`config.mk`:
```
export PLATFORM = asap7
export DESIGN_NAME = bpu_update_queue
export DESIGN_NICKNAME = d
export VERILOG_FILES = /design/src/rtl/bpu_pkg.sv /design/src/rtl/bpu_uq_fifo.sv /design/src/rtl/bpu_update_queue.sv
export SDC_FILE = /design/constraint.sdc
export NUM_CORES = 1
export LEC_CHECK = 0
export ABC_AREA = 1
export ABC_CLOCK_PERIOD_IN_PS = 460
export BUFFER_PORTS_ARGS = -buffer_cell BUFx2_ASAP7_75t_R
export CORE_MARGIN = 0.75
export CORE_UTILIZATION = 43
export CORNER = BC
export DETAILED_ROUTE_END_ITERATION = 8
export GPL_ROUTABILITY_DRIVEN = 0
export HOLD_SLACK_MARGIN = 2.0
export RECOVER_POWER = 50
export SYNTH_ARGS = -nofsm -noshare
export SYNTH_HDL_FRONTEND = slang
export SYNTH_SLANG_ARGS = --single-unit
```
`constraint.sdc`:
```
# times in ps, capacitances in fF
create_clock -name clk -period 460 [get_ports clk]
set_clock_uncertainty 5 [all_clocks]
set_input_delay 69 -clock clk [delete_from_list [all_inputs] [get_ports clk]]
set_output_delay 69 -clock clk [all_outputs]
set_load 2 [all_outputs]
```
`src/rtl/bpu_pkg.sv`:
```
`default_nettype none
// ============================================================================
// Module      : bpu_pkg
// Description : Shared encodings, queue entry layout and the bimodal
//               next-state helper for the branch-predictor update queue.
// Revision    : 1.0 - initial release
// ============================================================================
package bpu_pkg;

  // Two-bit saturating-counter prediction states
  localparam logic [1:0] PRED_STRONG_NT = 2'b00;
  localparam logic [1:0] PRED_WEAK_NT   = 2'b01;
  localparam logic [1:0] PRED_WEAK_T    = 2'b10;
  localparam logic [1:0] PRED_STRONG_T  = 2'b11;

  // Per-entry metadata; the predictor-state address is stored alongside it
  // because its width is a module parameter.
  typedef struct packed {
    logic       was_pred;
    logic [1:0] ps_state;
    logic       direction;
  } uq_meta_t;

  localparam int META_W = $bits(uq_meta_t);

  // Saturating bimodal update: taken counts up, not-taken counts down
  function automatic logic [1:0] bimodal_next(input logic [1:0] state,
                                              input logic       taken);
    logic [1:0] nxt;
    nxt = state;
    if (taken) begin
      if (state != PRED_STRONG_T) nxt = state + 2'd1;
    end else begin
      if (state != PRED_STRONG_NT) nxt = state - 2'd1;
    end
    return nxt;
  endfunction

endpackage
`default_nettype wire

```
`src/rtl/bpu_uq_fifo.sv`:
```
`default_nettype none
// ============================================================================
// Module      : bpu_uq_fifo
// Description : Entry storage for the predictor update queue: wrapping
//               read/write pointers, occupancy counter, per-entry valid bits
//               and an in-place state rewrite port used for chaining.
// Revision    : 1.0 - initial release
// ============================================================================
module bpu_uq_fifo
  import bpu_pkg::*;
#(
  parameter int PS_SIZE = 8,
  parameter int UQ_LOG2 = 2
) (
  input  logic                              clk,
  input  logic                              reset,
  input  logic                              i_push,
  input  logic [META_W-1:0]                 i_push_meta,
  input  logic [PS_SIZE-1:0]                i_push_addr,
  input  logic                              i_pop,
  input  logic [(2**UQ_LOG2)-1:0]           i_upd_mask,
  input  logic [1:0]                        i_upd_state,
  output logic [UQ_LOG2:0]                  o_count,
  output logic [META_W-1:0]                 o_head_meta,
  output logic [PS_SIZE-1:0]                o_head_addr,
  output logic [UQ_LOG2-1:0]                o_rd_ptr,
  output logic [(2**UQ_LOG2)-1:0]           o_valid,
  output logic [(2**UQ_LOG2)*PS_SIZE-1:0]   o_addr_flat
);

  localparam int DEPTH = 2**UQ_LOG2;

  uq_meta_t             r_meta [DEPTH];
  logic [PS_SIZE-1:0]   r_addr [DEPTH];
  logic [DEPTH-1:0]     r_valid;
  logic [UQ_LOG2-1:0]   r_wr_ptr;
  logic [UQ_LOG2-1:0]   r_rd_ptr;
  logic [UQ_LOG2:0]     r_count;

  // Storage update: chaining rewrites first, then pop clears the head slot,
  // then push fills the tail slot (push never targets a valid slot).
  always_ff @(posedge clk or negedge reset) begin
    if (!reset) begin
      for (int i = 0; i < DEPTH; i++) begin
        r_meta[i] <= '0;
        r_addr[i] <= '0;
      end
      r_valid  <= '0;
      r_wr_ptr <= '0;
      r_rd_ptr <= '0;
      r_count  <= '0;
    end else begin
      for (int i = 0; i < DEPTH; i++) begin
        if (i_upd_mask[i]) begin
          r_meta[i].was_pred <= 1'b1;
          r_meta[i].ps_state <= i_upd_state;
        end
      end
      if (i_pop) begin
        r_valid[r_rd_ptr] <= 1'b0;
        r_meta[r_rd_ptr]  <= '0;
        r_addr[r_rd_ptr]  <= '0;
        r_rd_ptr          <= r_rd_ptr + 1'b1;
      end
      if (i_push) begin
        r_valid[r_wr_ptr] <= 1'b1;
        r_meta[r_wr_ptr]  <= uq_meta_t'(i_push_meta);
        r_addr[r_wr_ptr]  <= i_push_addr;
        r_wr_ptr          <= r_wr_ptr + 1'b1;
      end
      case ({i_push, i_pop})
        2'b10:   r_count <= r_count + 1'b1;
        2'b01:   r_count <= r_count - 1'b1;
        default: r_count <= r_count;
      endcase
    end
  end

  assign o_count     = r_count;
  assign o_head_meta = r_meta[r_rd_ptr];
  assign o_head_addr = r_addr[r_rd_ptr];
  assign o_rd_ptr    = r_rd_ptr;
  assign o_valid     = r_valid;

  generate
    for (genvar gi = 0; gi < DEPTH; gi++) begin : g_addr_flat
      assign o_addr_flat[gi*PS_SIZE +: PS_SIZE] = r_addr[gi];
    end
  endgenerate

endmodule
`default_nettype wire

```
`src/rtl/bpu_update_queue.sv`:
```
`default_nettype none
// ============================================================================
// Module      : bpu_update_queue
// Description : Buffers resolved-branch predictor updates and issues them to
//               the predictor-state array when fetch is not using the write
//               port. On issue, younger queued entries for the same address
//               are rewritten with the freshly written state so that they
//               build on it instead of on a stale fetch-time state.
//               Optional macro BPU_UQ_BYPASS_EN: when defined, a resolution
//               arriving at an empty, unblocked queue is issued directly in
//               the same cycle without being enqueued.
// Revision    : 1.0 - initial release
// ============================================================================
module bpu_update_queue
  import bpu_pkg::*;
#(
  parameter int PS_SIZE = 8,
  parameter int UQ_LOG2 = 2
) (
  input  logic               clk,
  input  logic               reset,
  input  logic               res_valid,
  output logic               res_ready,
  input  logic               res_was_pred,
  input  logic [1:0]         res_ps_state,
  input  logic [PS_SIZE-1:0] res_ps_addr,
  input  logic               res_direction,
  input  logic               ps_wr_block,
  output logic               wrb_update_bpu,
  output logic               wrb_was_pred,
  output logic [1:0]         wrb_ps_state,
  output logic [PS_SIZE-1:0] wrb_ps_addr,
  output logic               wrb_direction,
  output logic [UQ_LOG2:0]   uq_count
);

  localparam int               DEPTH     = 2**UQ_LOG2;
  localparam logic [UQ_LOG2:0] DEPTH_CNT = (UQ_LOG2+1)'(DEPTH);

  logic [UQ_LOG2:0]           w_count;
  uq_meta_t                   w_head_meta;
  logic [META_W-1:0]          w_head_meta_bits;
  logic [PS_SIZE-1:0]         w_head_addr;
  logic [UQ_LOG2-1:0]         w_rd_ptr;
  logic [DEPTH-1:0]           w_valid;
  logic [DEPTH*PS_SIZE-1:0]   w_addr_flat;
  logic                       w_queued_issue;
  logic                       w_bypass;
  logic                       w_push;
  logic [1:0]                 w_new_state;
  logic [DEPTH-1:0]           w_upd_mask;
  uq_meta_t                   w_push_meta;

  assign w_head_meta = uq_meta_t'(w_head_meta_bits);

  // Ready depends only on occupancy so a blocked queue still fills up
  assign res_ready      = (w_count != DEPTH_CNT);
  assign w_queued_issue = (w_count != '0) && !ps_wr_block;

`ifdef BPU_UQ_BYPASS_EN
  assign w_bypass = (w_count == '0) && res_valid && !ps_wr_block;
`else
  assign w_bypass = 1'b0;
`endif

  assign w_push = res_valid && res_ready && !w_bypass;

  // State written for the head entry: trained counter if it was predicted,
  // otherwise a weak state leaning toward the actual outcome
  assign w_new_state = w_head_meta.was_pred
                     ? bimodal_next(w_head_meta.ps_state, w_head_meta.direction)
                     : {w_head_meta.direction, !w_head_meta.direction};

  // Chain the written state into every other queued entry of the same address
  generate
    for (genvar gi = 0; gi < DEPTH; gi++) begin : g_chain
      assign w_upd_mask[gi] = w_queued_issue && w_valid[gi]
                           && (w_addr_flat[gi*PS_SIZE +: PS_SIZE] == w_head_addr)
                           && (UQ_LOG2'(gi) != w_rd_ptr);
    end
  endgenerate

  // Incoming entry also picks up the chained state when it hits the issuing address
  always_comb begin
    w_push_meta.was_pred  = res_was_pred;
    w_push_meta.ps_state  = res_ps_state;
    w_push_meta.direction = res_direction;
    if (w_queued_issue && (res_ps_addr == w_head_addr)) begin
      w_push_meta.was_pred = 1'b1;
      w_push_meta.ps_state = w_new_state;
    end
  end

  bpu_uq_fifo #(
    .PS_SIZE (PS_SIZE),
    .UQ_LOG2 (UQ_LOG2)
  ) u_fifo (
    .clk         (clk),
    .reset       (reset),
    .i_push      (w_push),
    .i_push_meta (w_push_meta),
    .i_push_addr (res_ps_addr),
    .i_pop       (w_queued_issue),
    .i_upd_mask  (w_upd_mask),
    .i_upd_state (w_new_state),
    .o_count     (w_count),
    .o_head_meta (w_head_meta_bits),
    .o_head_addr (w_head_addr),
    .o_rd_ptr    (w_rd_ptr),
    .o_valid     (w_valid),
    .o_addr_flat (w_addr_flat)
  );

  // Write-port payload: head entry, or the live input when bypassing
  always_comb begin
    wrb_update_bpu = w_queued_issue;
    wrb_was_pred   = w_head_meta.was_pred;
    wrb_ps_state   = w_head_meta.ps_state;
    wrb_ps_addr    = w_head_addr;
    wrb_direction  = w_head_meta.direction;
    if (w_bypass) begin
      wrb_update_bpu = 1'b1;
      wrb_was_pred   = res_was_pred;
      wrb_ps_state   = res_ps_state;
      wrb_ps_addr    = res_ps_addr;
      wrb_direction  = res_direction;
    end
  end

  assign uq_count = w_count;

endmodule
`default_nettype wire

```
==> qor.txt, run 1 <==
Crit path required time -> 386 ps
Ant. Diodes -> 0
Layout area overhead -> 9.67%
die area -> 211 µm²
Avg Vias per Cell -> 7.14
Port-buffer cells -> 32
Lkg Pwr -> 0.0406 µW
DRC -> 0
CP Launch Type -> register
critical path peak fanout -> 18
final setup fails -> 0
Post-Route Setup TNS -> 0 ps
PwrDens -> 22300 nW/µm²
largest net degree at the start of global routing -> 60
share of layout cells above drive strength 1 -> 16.8%
post-route ant nets -> 0
Yosys reg bits -> 59
worst skew pair latency -> 47 ps
Layout Utilization -> 47.4%
final hold violation count -> 0
# resized after CTS -> 0
largest area contributor in the netlist -> DFFASRHQNx1
peak supply drop -> 4070 µV
CP Data Arrival Time -> 306 ps
internal power -> 842 µW
count of cell types in the netlist -> 36
r2r startpoint -> u_fifo.o_rd_ptr[0]
Synth warnings -> 1
Core ar. -> 169 µm²
Clock Root Buffer -> BUFx4
crit end category -> primary output
DR pass1 iterations -> 3
DR WL/cell -> 2.30 µm
Sw Share -> 52.7%
r2r endpoint -> u_fifo.r_meta[10]
actual slew at the worst max-slew pin -> 215 ps
Clock Sinks -> 59
total CTS buffers -> 9
hold endpoint -> u_fifo.o_valid[1]
Switch Pwr -> 940 µW
crit path from -> u_fifo.o_rd_ptr[0]
global route overflow -> 0
Die Ht -> 14.5 µm
Clock transition at path regs -> 16 ps
post-synthesis instance total -> 565
kind of critical path -> reg -> out
Die X -> 14.5 µm
synth top area cells -> DFFASRHQNx1 31%, NAND2x1 9.6%, OAI21x1 8.6%
Final period util -> 82.7%
vias in the first global route -> 4812
Tmin final -> 380 ps
final max-slew violation count -> 0
WL final -> 1710 µm
Worst R2R Path Depth -> 12
RSZ-0062 raised after global routing -> no
Post-CTS Setup Bufs -> 0
max_cap viols -> 0
outcome -> finished, final reports clean
num ports -> 33
Hold Path Cell Cnt -> 1
Initial Util -> 43.2%
clock share of power -> 9.9%
top-area cell type share of the netlist area -> 30.7%
hold buffer count at cts -> 0
CTS tree -> built
sequential share of power -> 22.3%
r2r setup slk -> 110 ps
FMAX -> 2630 MHz
Via Count -> 5316
Seq/Total Area, Yosys -> 30.7%
GRT Total Usage -> 10.2%
CTS max path bufs -> 2
Synth Area per Inst -> 0.129 µm²
Mapped Area -> 72.9 µm²
Worst Hold Class -> reg -> reg
row cnt -> 48
first-pass GRT wire length -> 2610 µm
1st-iter DRT viols -> 62
H-tree levels -> 3
Worst Hold Launch -> u_fifo.o_valid[1]
# fillers -> 922
worst relative slew slack -> 32.8%
dpl hpwl -> 1250 µm
Comb pwr share -> 67.8%
Nets -> 661
==> worst max-delay path by stage <==
stage,end,depth (start not counted)
finish,wrb_ps_addr[4],7
global route,wrb_ps_addr[4],7
CTS,wrb_ps_addr[4],7
detailed placement,u_fifo.r_meta[9],12
global placement,u_fifo.r_meta[9],12
floorplan,u_fifo.r_meta[13],11
==> cell families after synthesis <==
logic type	Yosys count	synth area share, %
buffers and inverters	116	9.79
flip-flops	59	30.7
AND/OR/NAND/NOR	218	30.7
XOR/XNOR	25	5.58
other	1	0.0600
AO/OA/AOI/OAI	146	23.2
==> synth_stat cells, drive strengths merged <==
library cell	n
AOI21	34
XNOR2	2
AND4	1
OA21	2
AND2	13
DFFASRHQN	59
OAI22	4
NOR2	76
OAI21	54
INV	91
NAND3	29
XOR2	23
AND3	3
AO21	11
OR2	2
NAND2	88
BUF	25
OA22	2
AOI22	3
NOR3	5
OR3	1
TIEHI	1
AO32	36
==> power groups by stage <==
stage | logic (µW) | registers (µW) | clock network [µW]
6_report | 1210 | 397 | 177
4_1_cts | 1210 | 397 | 178
3_3_place_gp | 1200 | 400 | 0
2_1_floorplan | 1110 | 365 | 0
3_5_place_dp | 1200 | 401 | 0
5_1_grt | 1250 | 403 | 185
==> sequential cells by signal, summed over array words and instances (netlist names) <==
signal / cells
u_fifo.o_count: 3
u_fifo.o_rd_ptr: 2
u_fifo.o_addr_flat: 32
u_fifo.r_meta: 16
u_fifo.r_wr_ptr: 2
u_fifo.o_valid: 4
==> cells in the final DEF (no fill, tap or decap), types with 3 or more instances in the layout <==
| master | n |
|---|---|
| INVx1 | 86 |
| NAND2x1 | 80 |
| NOR2x1 | 71 |
| DFFASRHQNx1 | 59 |
| TIEHIx1 | 59 |
| OAI21x1 | 54 |
| AO32x1 | 36 |
| BUFx2 | 35 |
| AOI21x1 | 34 |
| NAND3x1 | 29 |
| XOR2x2 | 20 |
| AND2x2 | 12 |
| AO21x1 | 11 |
| BUFx4 | 9 |
| NAND2x2 | 8 |
| NOR2x2 | 5 |
| NOR3x1 | 5 |
| OAI22x1 | 4 |
| AND3x1 | 3 |
| AOI22x1 | 3 |
| XOR2x1 | 3 |
| BUFx12 | 3 |
| BUFx3 | 3 |
==> final cells by class <==
type | instances | area (µm²) | area share, %
Tie cell | 59 | 2.58 | 3.23
Sequential cell | 59 | 22.4 | 28.0
Multi-Input combinational cell | 389 | 43.4 | 54.2
Timing Repair Buffer | 36 | 2.67 | 3.34
Tap cell | 96 | 2.80 | 3.50
Clock buffer | 15 | 1.94 | 2.42
Inverter | 91 | 4.26 | 5.32
==> worst max-delay path, stage by stage, from the launching register on <==
cell	delay [ps]
DFFASRHQNx1	95
BUFx3	46
NOR2x1	20
INVx1	10
AOI21x1	27
NOR2x2	22
INVx1	10
BUFx2	16
==> layer usage <==
layer | global-route usage [%] | part of all wire (%) | wire, µm
M2 | 23.9 | 39 | 670
M3 | 20.6 | 50 | 853
M4 | 2.47 | 8.5 | 146
M5 | 2.89 | 2.4 | 41
M6 | 0 | 0 | 0
M7 | 0 | 0 | 0
==> stage by stage <==
| stage | total power [µW] | setup WS [ps] | cell area (µm²) | std cells | hold slack, ps |
|---|---|---|---|---|---|
| 6_report | 1780 | 79.6 | 80.0 | 745 | 34.4 |
| 5_1_grt | 1840 | 68.5 | 80.0 | 745 | 31.7 |
| 4_1_cts | 1780 | 85.6 | 80.0 | 745 | 32.6 |
| 3_5_place_dp | 1610 | 119 | 78.1 | 730 | 34.6 |
| 3_3_place_gp | 1600 | 120 | 78.1 | 730 | 34.3 |
| 2_1_floorplan | 1480 | 213 | 75.5 | 623 | 31.9 |
(Power assumes the default switching activity.)
==> inputs of run 2 (changes only) <==
Settings changed: ABC_CLOCK_PERIOD_IN_PS 460 to 310.
Clock period 460 ps to 310 ps, I/O delays scaled along.
==> qor.txt, run 2 (synthesis gave the netlist of run 1 again) <==
outcome -> finished, final reports clean
row cnt -> 48
commonest non-fill, non-tap cell in the layout -> INVx1
vias in the first global route -> 4785
Post-Route Setup TNS -> 0 ps
Die Ht -> 14.5 µm
largest net degree at the start of global routing -> 38
fin worst setup slack -> 22.7 ps
# resized after CTS -> 0
Via Count -> 5349
global route overflow -> 0
first-pass GRT wire length -> 2620 µm
Clock Root Buffer -> BUFx4
final hold violation count -> 0
Clock Sinks -> 59
Nets -> 670
Ant. Diodes -> 0
Final Cell Area -> 81.1 µm²
Layout area overhead -> 11.1%
Max Used Layer -> M5
share of layout cells above drive strength 1 -> 17.9%
Clock transition at path regs -> 16 ps
CTS tree -> built
Tmin final -> 287 ps
M2 WL -> 664 µm
Die X -> 14.5 µm
WL final -> 1740 µm
CP Data Arrival Time -> 236 ps
DR WL/cell -> 2.30 µm
max reg flops -> 32
peak supply drop -> 7760 µV
DR pass1 iterations -> 3
dpl hpwl -> 1310 µm
CTS max path bufs -> 2
H-tree levels -> 3
Core ar. -> 169 µm²
Final period util -> 92.7%
pre-CTS setup slack -> 23.7 ps
post-route ant nets -> 0
critical path peak fanout -> 16
DRC -> 0
M4 WL -> 152 µm
GRT Total Usage -> 10.3%
Avg Vias per Cell -> 7.08
total CTS buffers -> 9
PwrDens -> 33300 nW/µm²
final setup fails -> 0
1st-iter DRT viols -> 133
Lkg Pwr -> 0.0415 µW
max_cap viols -> 0
kind of critical path -> reg -> out
Worst Hold Class -> in -> async
crit end category -> primary output
hold buffer count at cts -> 0
M3 wire length -> 886 µm
actual slew at the worst max-slew pin -> 140 ps
final max-slew violation count -> 0
worst relative slew slack -> 56.3%
commonest non-fill, non-tap cells in the layout -> 87 x INVx1, 80 x NAND2x1, 71 x NOR2x1
FMAX -> 3480 MHz
Initial Util -> 43.2%
placed cell areas -> 79.0 µm²
CP Launch Type -> register
worst skew pair latency -> 48 ps
Crit path required time -> 259 ps
num ports -> 33
Port-buffer cells -> 32
RSZ-0062 raised after global routing -> no
die area -> 211 µm²
-- run 2: cell types whose count changed in the layout (fill, tap and decap cells not counted), moves of 2 or more --
cell | previous run | this run
BUFx3 | 3 | 9
INVx3 | 1 | 3
BUFx6f | 0 | 3
BUFx2 | 35 | 33
-- run 2: layout make-up --
cell class / count / area, µm²
tap: 96 / 2.80
clock buffer: 14 / 1.97
fill: 901 / 87.6
clock inverter: 2 / 0.146
tie: 59 / 2.58
multi-input combinational: 389 / 43.3
sequential: 59 / 22.4
timing repair buffer: 45 / 3.63
inverter: 91 / 4.24
-- run 2: per-layer routing --
| layer | vias up | GRT usage [%] |
|---|---|---|
| M1 | 1960 | - |
| M2 | 3054 | 23.5 |
| M3 | 300 | 21.5 |
| M4 | 35 | 2.53 |
| M5 | 0 | 2.68 |
| M6 | 0 | 0 |
| M7 | - | 0 |
-- run 2: critical path, stage by stage (launching register included) --
cell,delay [ps]
DFFASRHQNx1,51
BUFx6f,20
BUFx6f,19
AND2x2,27
NAND2x1,14
AND2x2,19
NAND3x1,13
BUFx2,20
-- run 2: repair_timing --
item / in CTS / in global routing
setup buffers: 0 / 1
setup endpoints to repair: 0 / 1
endpoints found under the hold margin: 0 / 0
-- run 2: final timing paths --
kind	cells after the start	start	endpoint	slack [ps]
min in group clk	2	res_direction	u_fifo.r_meta[0]	12
max reg2reg	9	u_fifo.o_count[0]	u_fifo.r_meta[2]	25
min reg2reg	1	u_fifo.o_valid[1]	u_fifo.o_valid[1]	34
max	7	u_fifo.o_rd_ptr[0]	wrb_ps_state[0]	23
min	1	reset	u_fifo.o_addr_flat[31]	3
max in group asynchronous	2	reset	u_fifo.r_meta[8]	202
-- run 2: metrics by stage --
stage / cells / total power [µW] / hold slack [ps] / utilization [%]
after global routing: 755 / 2790 / 1.61 / 48.1
after detailed placement: 738 / 2410 / 34.2 / 46.8
final: 755 / 2700 / 2.83 / 48.1
after global placement: 738 / 2400 / 34.1 / 46.8
after CTS: 754 / 2690 / 3.84 / 48.1
after floorplan: 623 / 2190 / 24.6 / -
-- run 2: where the power goes --
group / leakage [µW] / total (µW) / internal [µW] / switching, µW
Clock: 0.00177 / 282 / 166 / 116
Combinational: 0.0331 / 1860 / 685 / 1170
Sequential: 0.00658 / 557 / 434 / 124
Total: 0.0415 / 2700 / 1280 / 1410
==> inputs of run 3 (changes only) <==
Settings changed: ABC_AREA 1 to not set, ABC_CLOCK_PERIOD_IN_PS 310 to not set.
==> qor.txt, run 3 <==
outcome -> finished, final reports clean
1st-iter DRT viols -> 165
M4 WL -> 147 µm
synth cell count leaders -> 63 x INVx1, 59 x DFFASRHQNx1, 44 x AO21x1, 32 x AO22x1, 28 x AND2x2
Nets -> 601
kind of critical path -> reg -> reg
Sw Share -> 43.3%
CP max stage delay -> 50 ps
final hold violation count -> 0
Lkg Pwr -> 0.0381 µW
Fin Hold WS -> 9.61 ps
Ant. Diodes -> 0
largest net degree at the start of global routing -> 60
Worst Hold Class -> in -> reg
Clock Sinks -> 59
most used cell, CP -> AO21x1
Comb pwr share -> 69.6%
# resized after CTS -> 0
crit end category -> register
clock share of power -> 8.4%
die area -> 194 µm²
CP Launch Type -> register
post-synthesis instance total -> 505
Initial Util -> 44.1%
Yosys reg bits -> 59
Post-Route Setup TNS -> 0 ps
ys flop type -> DFFASRHQNx1
Switch Pwr -> 1190 µW
DRC -> 0
hold buffer count at cts -> 0
r2r setup slk -> 16 ps
global route overflow -> 0
pre-CTS setup slack -> 27.9 ps
Die Ht -> 13.9 µm
M2 WL -> 657 µm
Async S/R FF share, synth -> 100%
total CTS buffers -> 9
final setup fails -> 0
synth top area cells -> DFFASRHQNx1 34%, XNOR2x2 6.5%, AO22x1 6.3%
largest area contributor in the netlist -> DFFASRHQNx1
Clock transition at path regs -> 16 ps
worst skew pair latency -> 48 ps
GR Layer Usage M2 -> 25.7%
Crit path required time -> 339 ps
Post-CTS Setup Bufs -> 0
top-area cell type share of the netlist area -> 33.6%
sequential share of power -> 22.0%
count of cell types in the netlist -> 37
DR WL/cell -> 2.45 µm
actual slew at the worst max-slew pin -> 210 ps
WL final -> 1670 µm
fin worst setup slack -> 16.2 ps
H-tree levels -> 3
GRT Total Usage -> 10.8%
final max-slew violation count -> 0
Synth Area per Inst -> 0.132 µm²
FMAX -> 3400 MHz
Die X -> 13.9 µm
Final period util -> 94.8%
Port-buffer cells -> 32
M4 Use GR -> 2.34%
Core ar. -> 151 µm²
M3 usage -> 21.4%
Clock Root Buffer -> BUFx4
Avg Vias per Cell -> 7.72
Layout area overhead -> 11.3%
busiest layer in global routing -> M2
Seq/Total Area, Yosys -> 33.6%
Synth warnings -> 1
Mapped Area -> 66.6 µm²
RSZ-0062 raised after global routing -> no
most numerous cell in the Yosys netlist -> INVx1
max_cap viols -> 0
Via Count -> 5251
CTS tree -> built
Tmin final -> 294 ps
M3 wire length -> 815 µm
first-pass GRT wire length -> 2540 µm
CP Cell Sequence -> BUFx6f, OA211x2, AO21x1, AO221x1, NOR2x1, NAND3x2, NAND2x1, AO21x1
share of layout cells above drive strength 1 -> 31.2%
post-route ant nets -> 0
num ports -> 33
row cnt -> 45
max reg flops -> 32
commonest non-fill, non-tap cells in the layout -> 63 x INVx1, 59 x DFFASRHQNx1, 59 x TIEHIx1
peak supply drop -> 6570 µV
PwrDens -> 37100 nW/µm²
internal power -> 1560 µW
critical path peak fanout -> 42
DR pass1 iterations -> 4
CP Data Arrival Time -> 323 ps
vias in the first global route -> 4611
worst relative slew slack -> 34.3%
dpl hpwl -> 1210 µm
CTS max path bufs -> 2
Crit-path slowest cell -> DFFASRHQNx1
commonest non-fill, non-tap cell in the layout -> INVx1
## run 3: cell types whose count changed in the layout (fill, tap and decap cells not counted), moves of 15 or more
| cell | previous run | this run |
|---|---|---|
| INVx1 | 87 | 63 |
| AO22x1 | 0 | 32 |
| AND2x2 | 13 | 28 |
| NAND2x1 | 80 | 26 |
| OA21x2 | 2 | 18 |
| OAI21x1 | 54 | 6 |
| OR3x1 | 1 | 18 |
| AO21x1 | 11 | 44 |
| NAND3x1 | 29 | 2 |
| NOR2x1 | 71 | 22 |
| XNOR2x2 | 1 | 27 |
| OA211x2 | 0 | 23 |
| AOI21x1 | 34 | 7 |
## run 3: layout make-up
class                      instances  area (µm²)
fill                             829        76.8
multi-input combinational        344        38.1
sequential                        59        22.4
timing repair buffer              46        3.78
inverter                          66        2.93
tap                               90        2.62
tie                               59        2.58
clock buffer                      15        1.66
clock inverter                     1      0.0729
## run 3: worst paths after layout
kind                                     from                     end  cells past startpoint
max in group asynchronous               reset  u_fifo.o_addr_flat[13]                      2
setup reg to reg           u_fifo.o_rd_ptr[1]       u_fifo.r_meta[15]                      8
hold reg to reg             u_fifo.o_valid[0]       u_fifo.o_valid[0]                      1
hold / removal                res_ps_state[1]        u_fifo.r_meta[2]                      3
min in group asynchronous               reset        u_fifo.r_meta[2]                      2
setup / recovery           u_fifo.o_rd_ptr[1]       u_fifo.r_meta[15]                      8
## run 3: metal layers
layer,vias to the layer above,share of wire [%]
M7,-,0
M6,0,0
M5,0,2.8
M4,54,8.8
M3,365,49
M2,2955,39
M1,1877,-
## run 3: power by group through the flow
stage                     sequential [µW]  combinational (µW)  clock (µW)
after floorplan                       583                1700           0
after global placement                609                1890           0
after detailed placement              611                1900           0
after CTS                             604                1910         235
after global routing                  615                1990         244
final                                 605                1920         231
## run 3: cell families after synthesis
family | Yosys count | synth area share (%)
compound gates | 163 | 27.4
xor+xnor | 42 | 10.2
buf+inv | 101 | 9.11
flops | 59 | 33.6
other cells | 1 | 0.0657
simple gates | 139 | 19.6
## run 3: stage by stage
step | area [µm²] | power (µW) | std cells | util, %
after CTS | 74.1 | 2740 | 680 | 49.1
after floorplan | 69.1 | 2290 | 563 | -
after global routing | 74.1 | 2840 | 680 | 49.1
final | 74.1 | 2750 | 680 | 49.1
after detailed placement | 72.4 | 2510 | 664 | 48.0
after global placement | 72.4 | 2500 | 664 | 48.0
## run 3: critical path, delay by kind of cell, from the launching register on
kind | cells | cell delay (ps)
compound gates | 4 | 117
simple gates | 3 | 68
flops | 1 | 50
buf+inv | 1 | 27
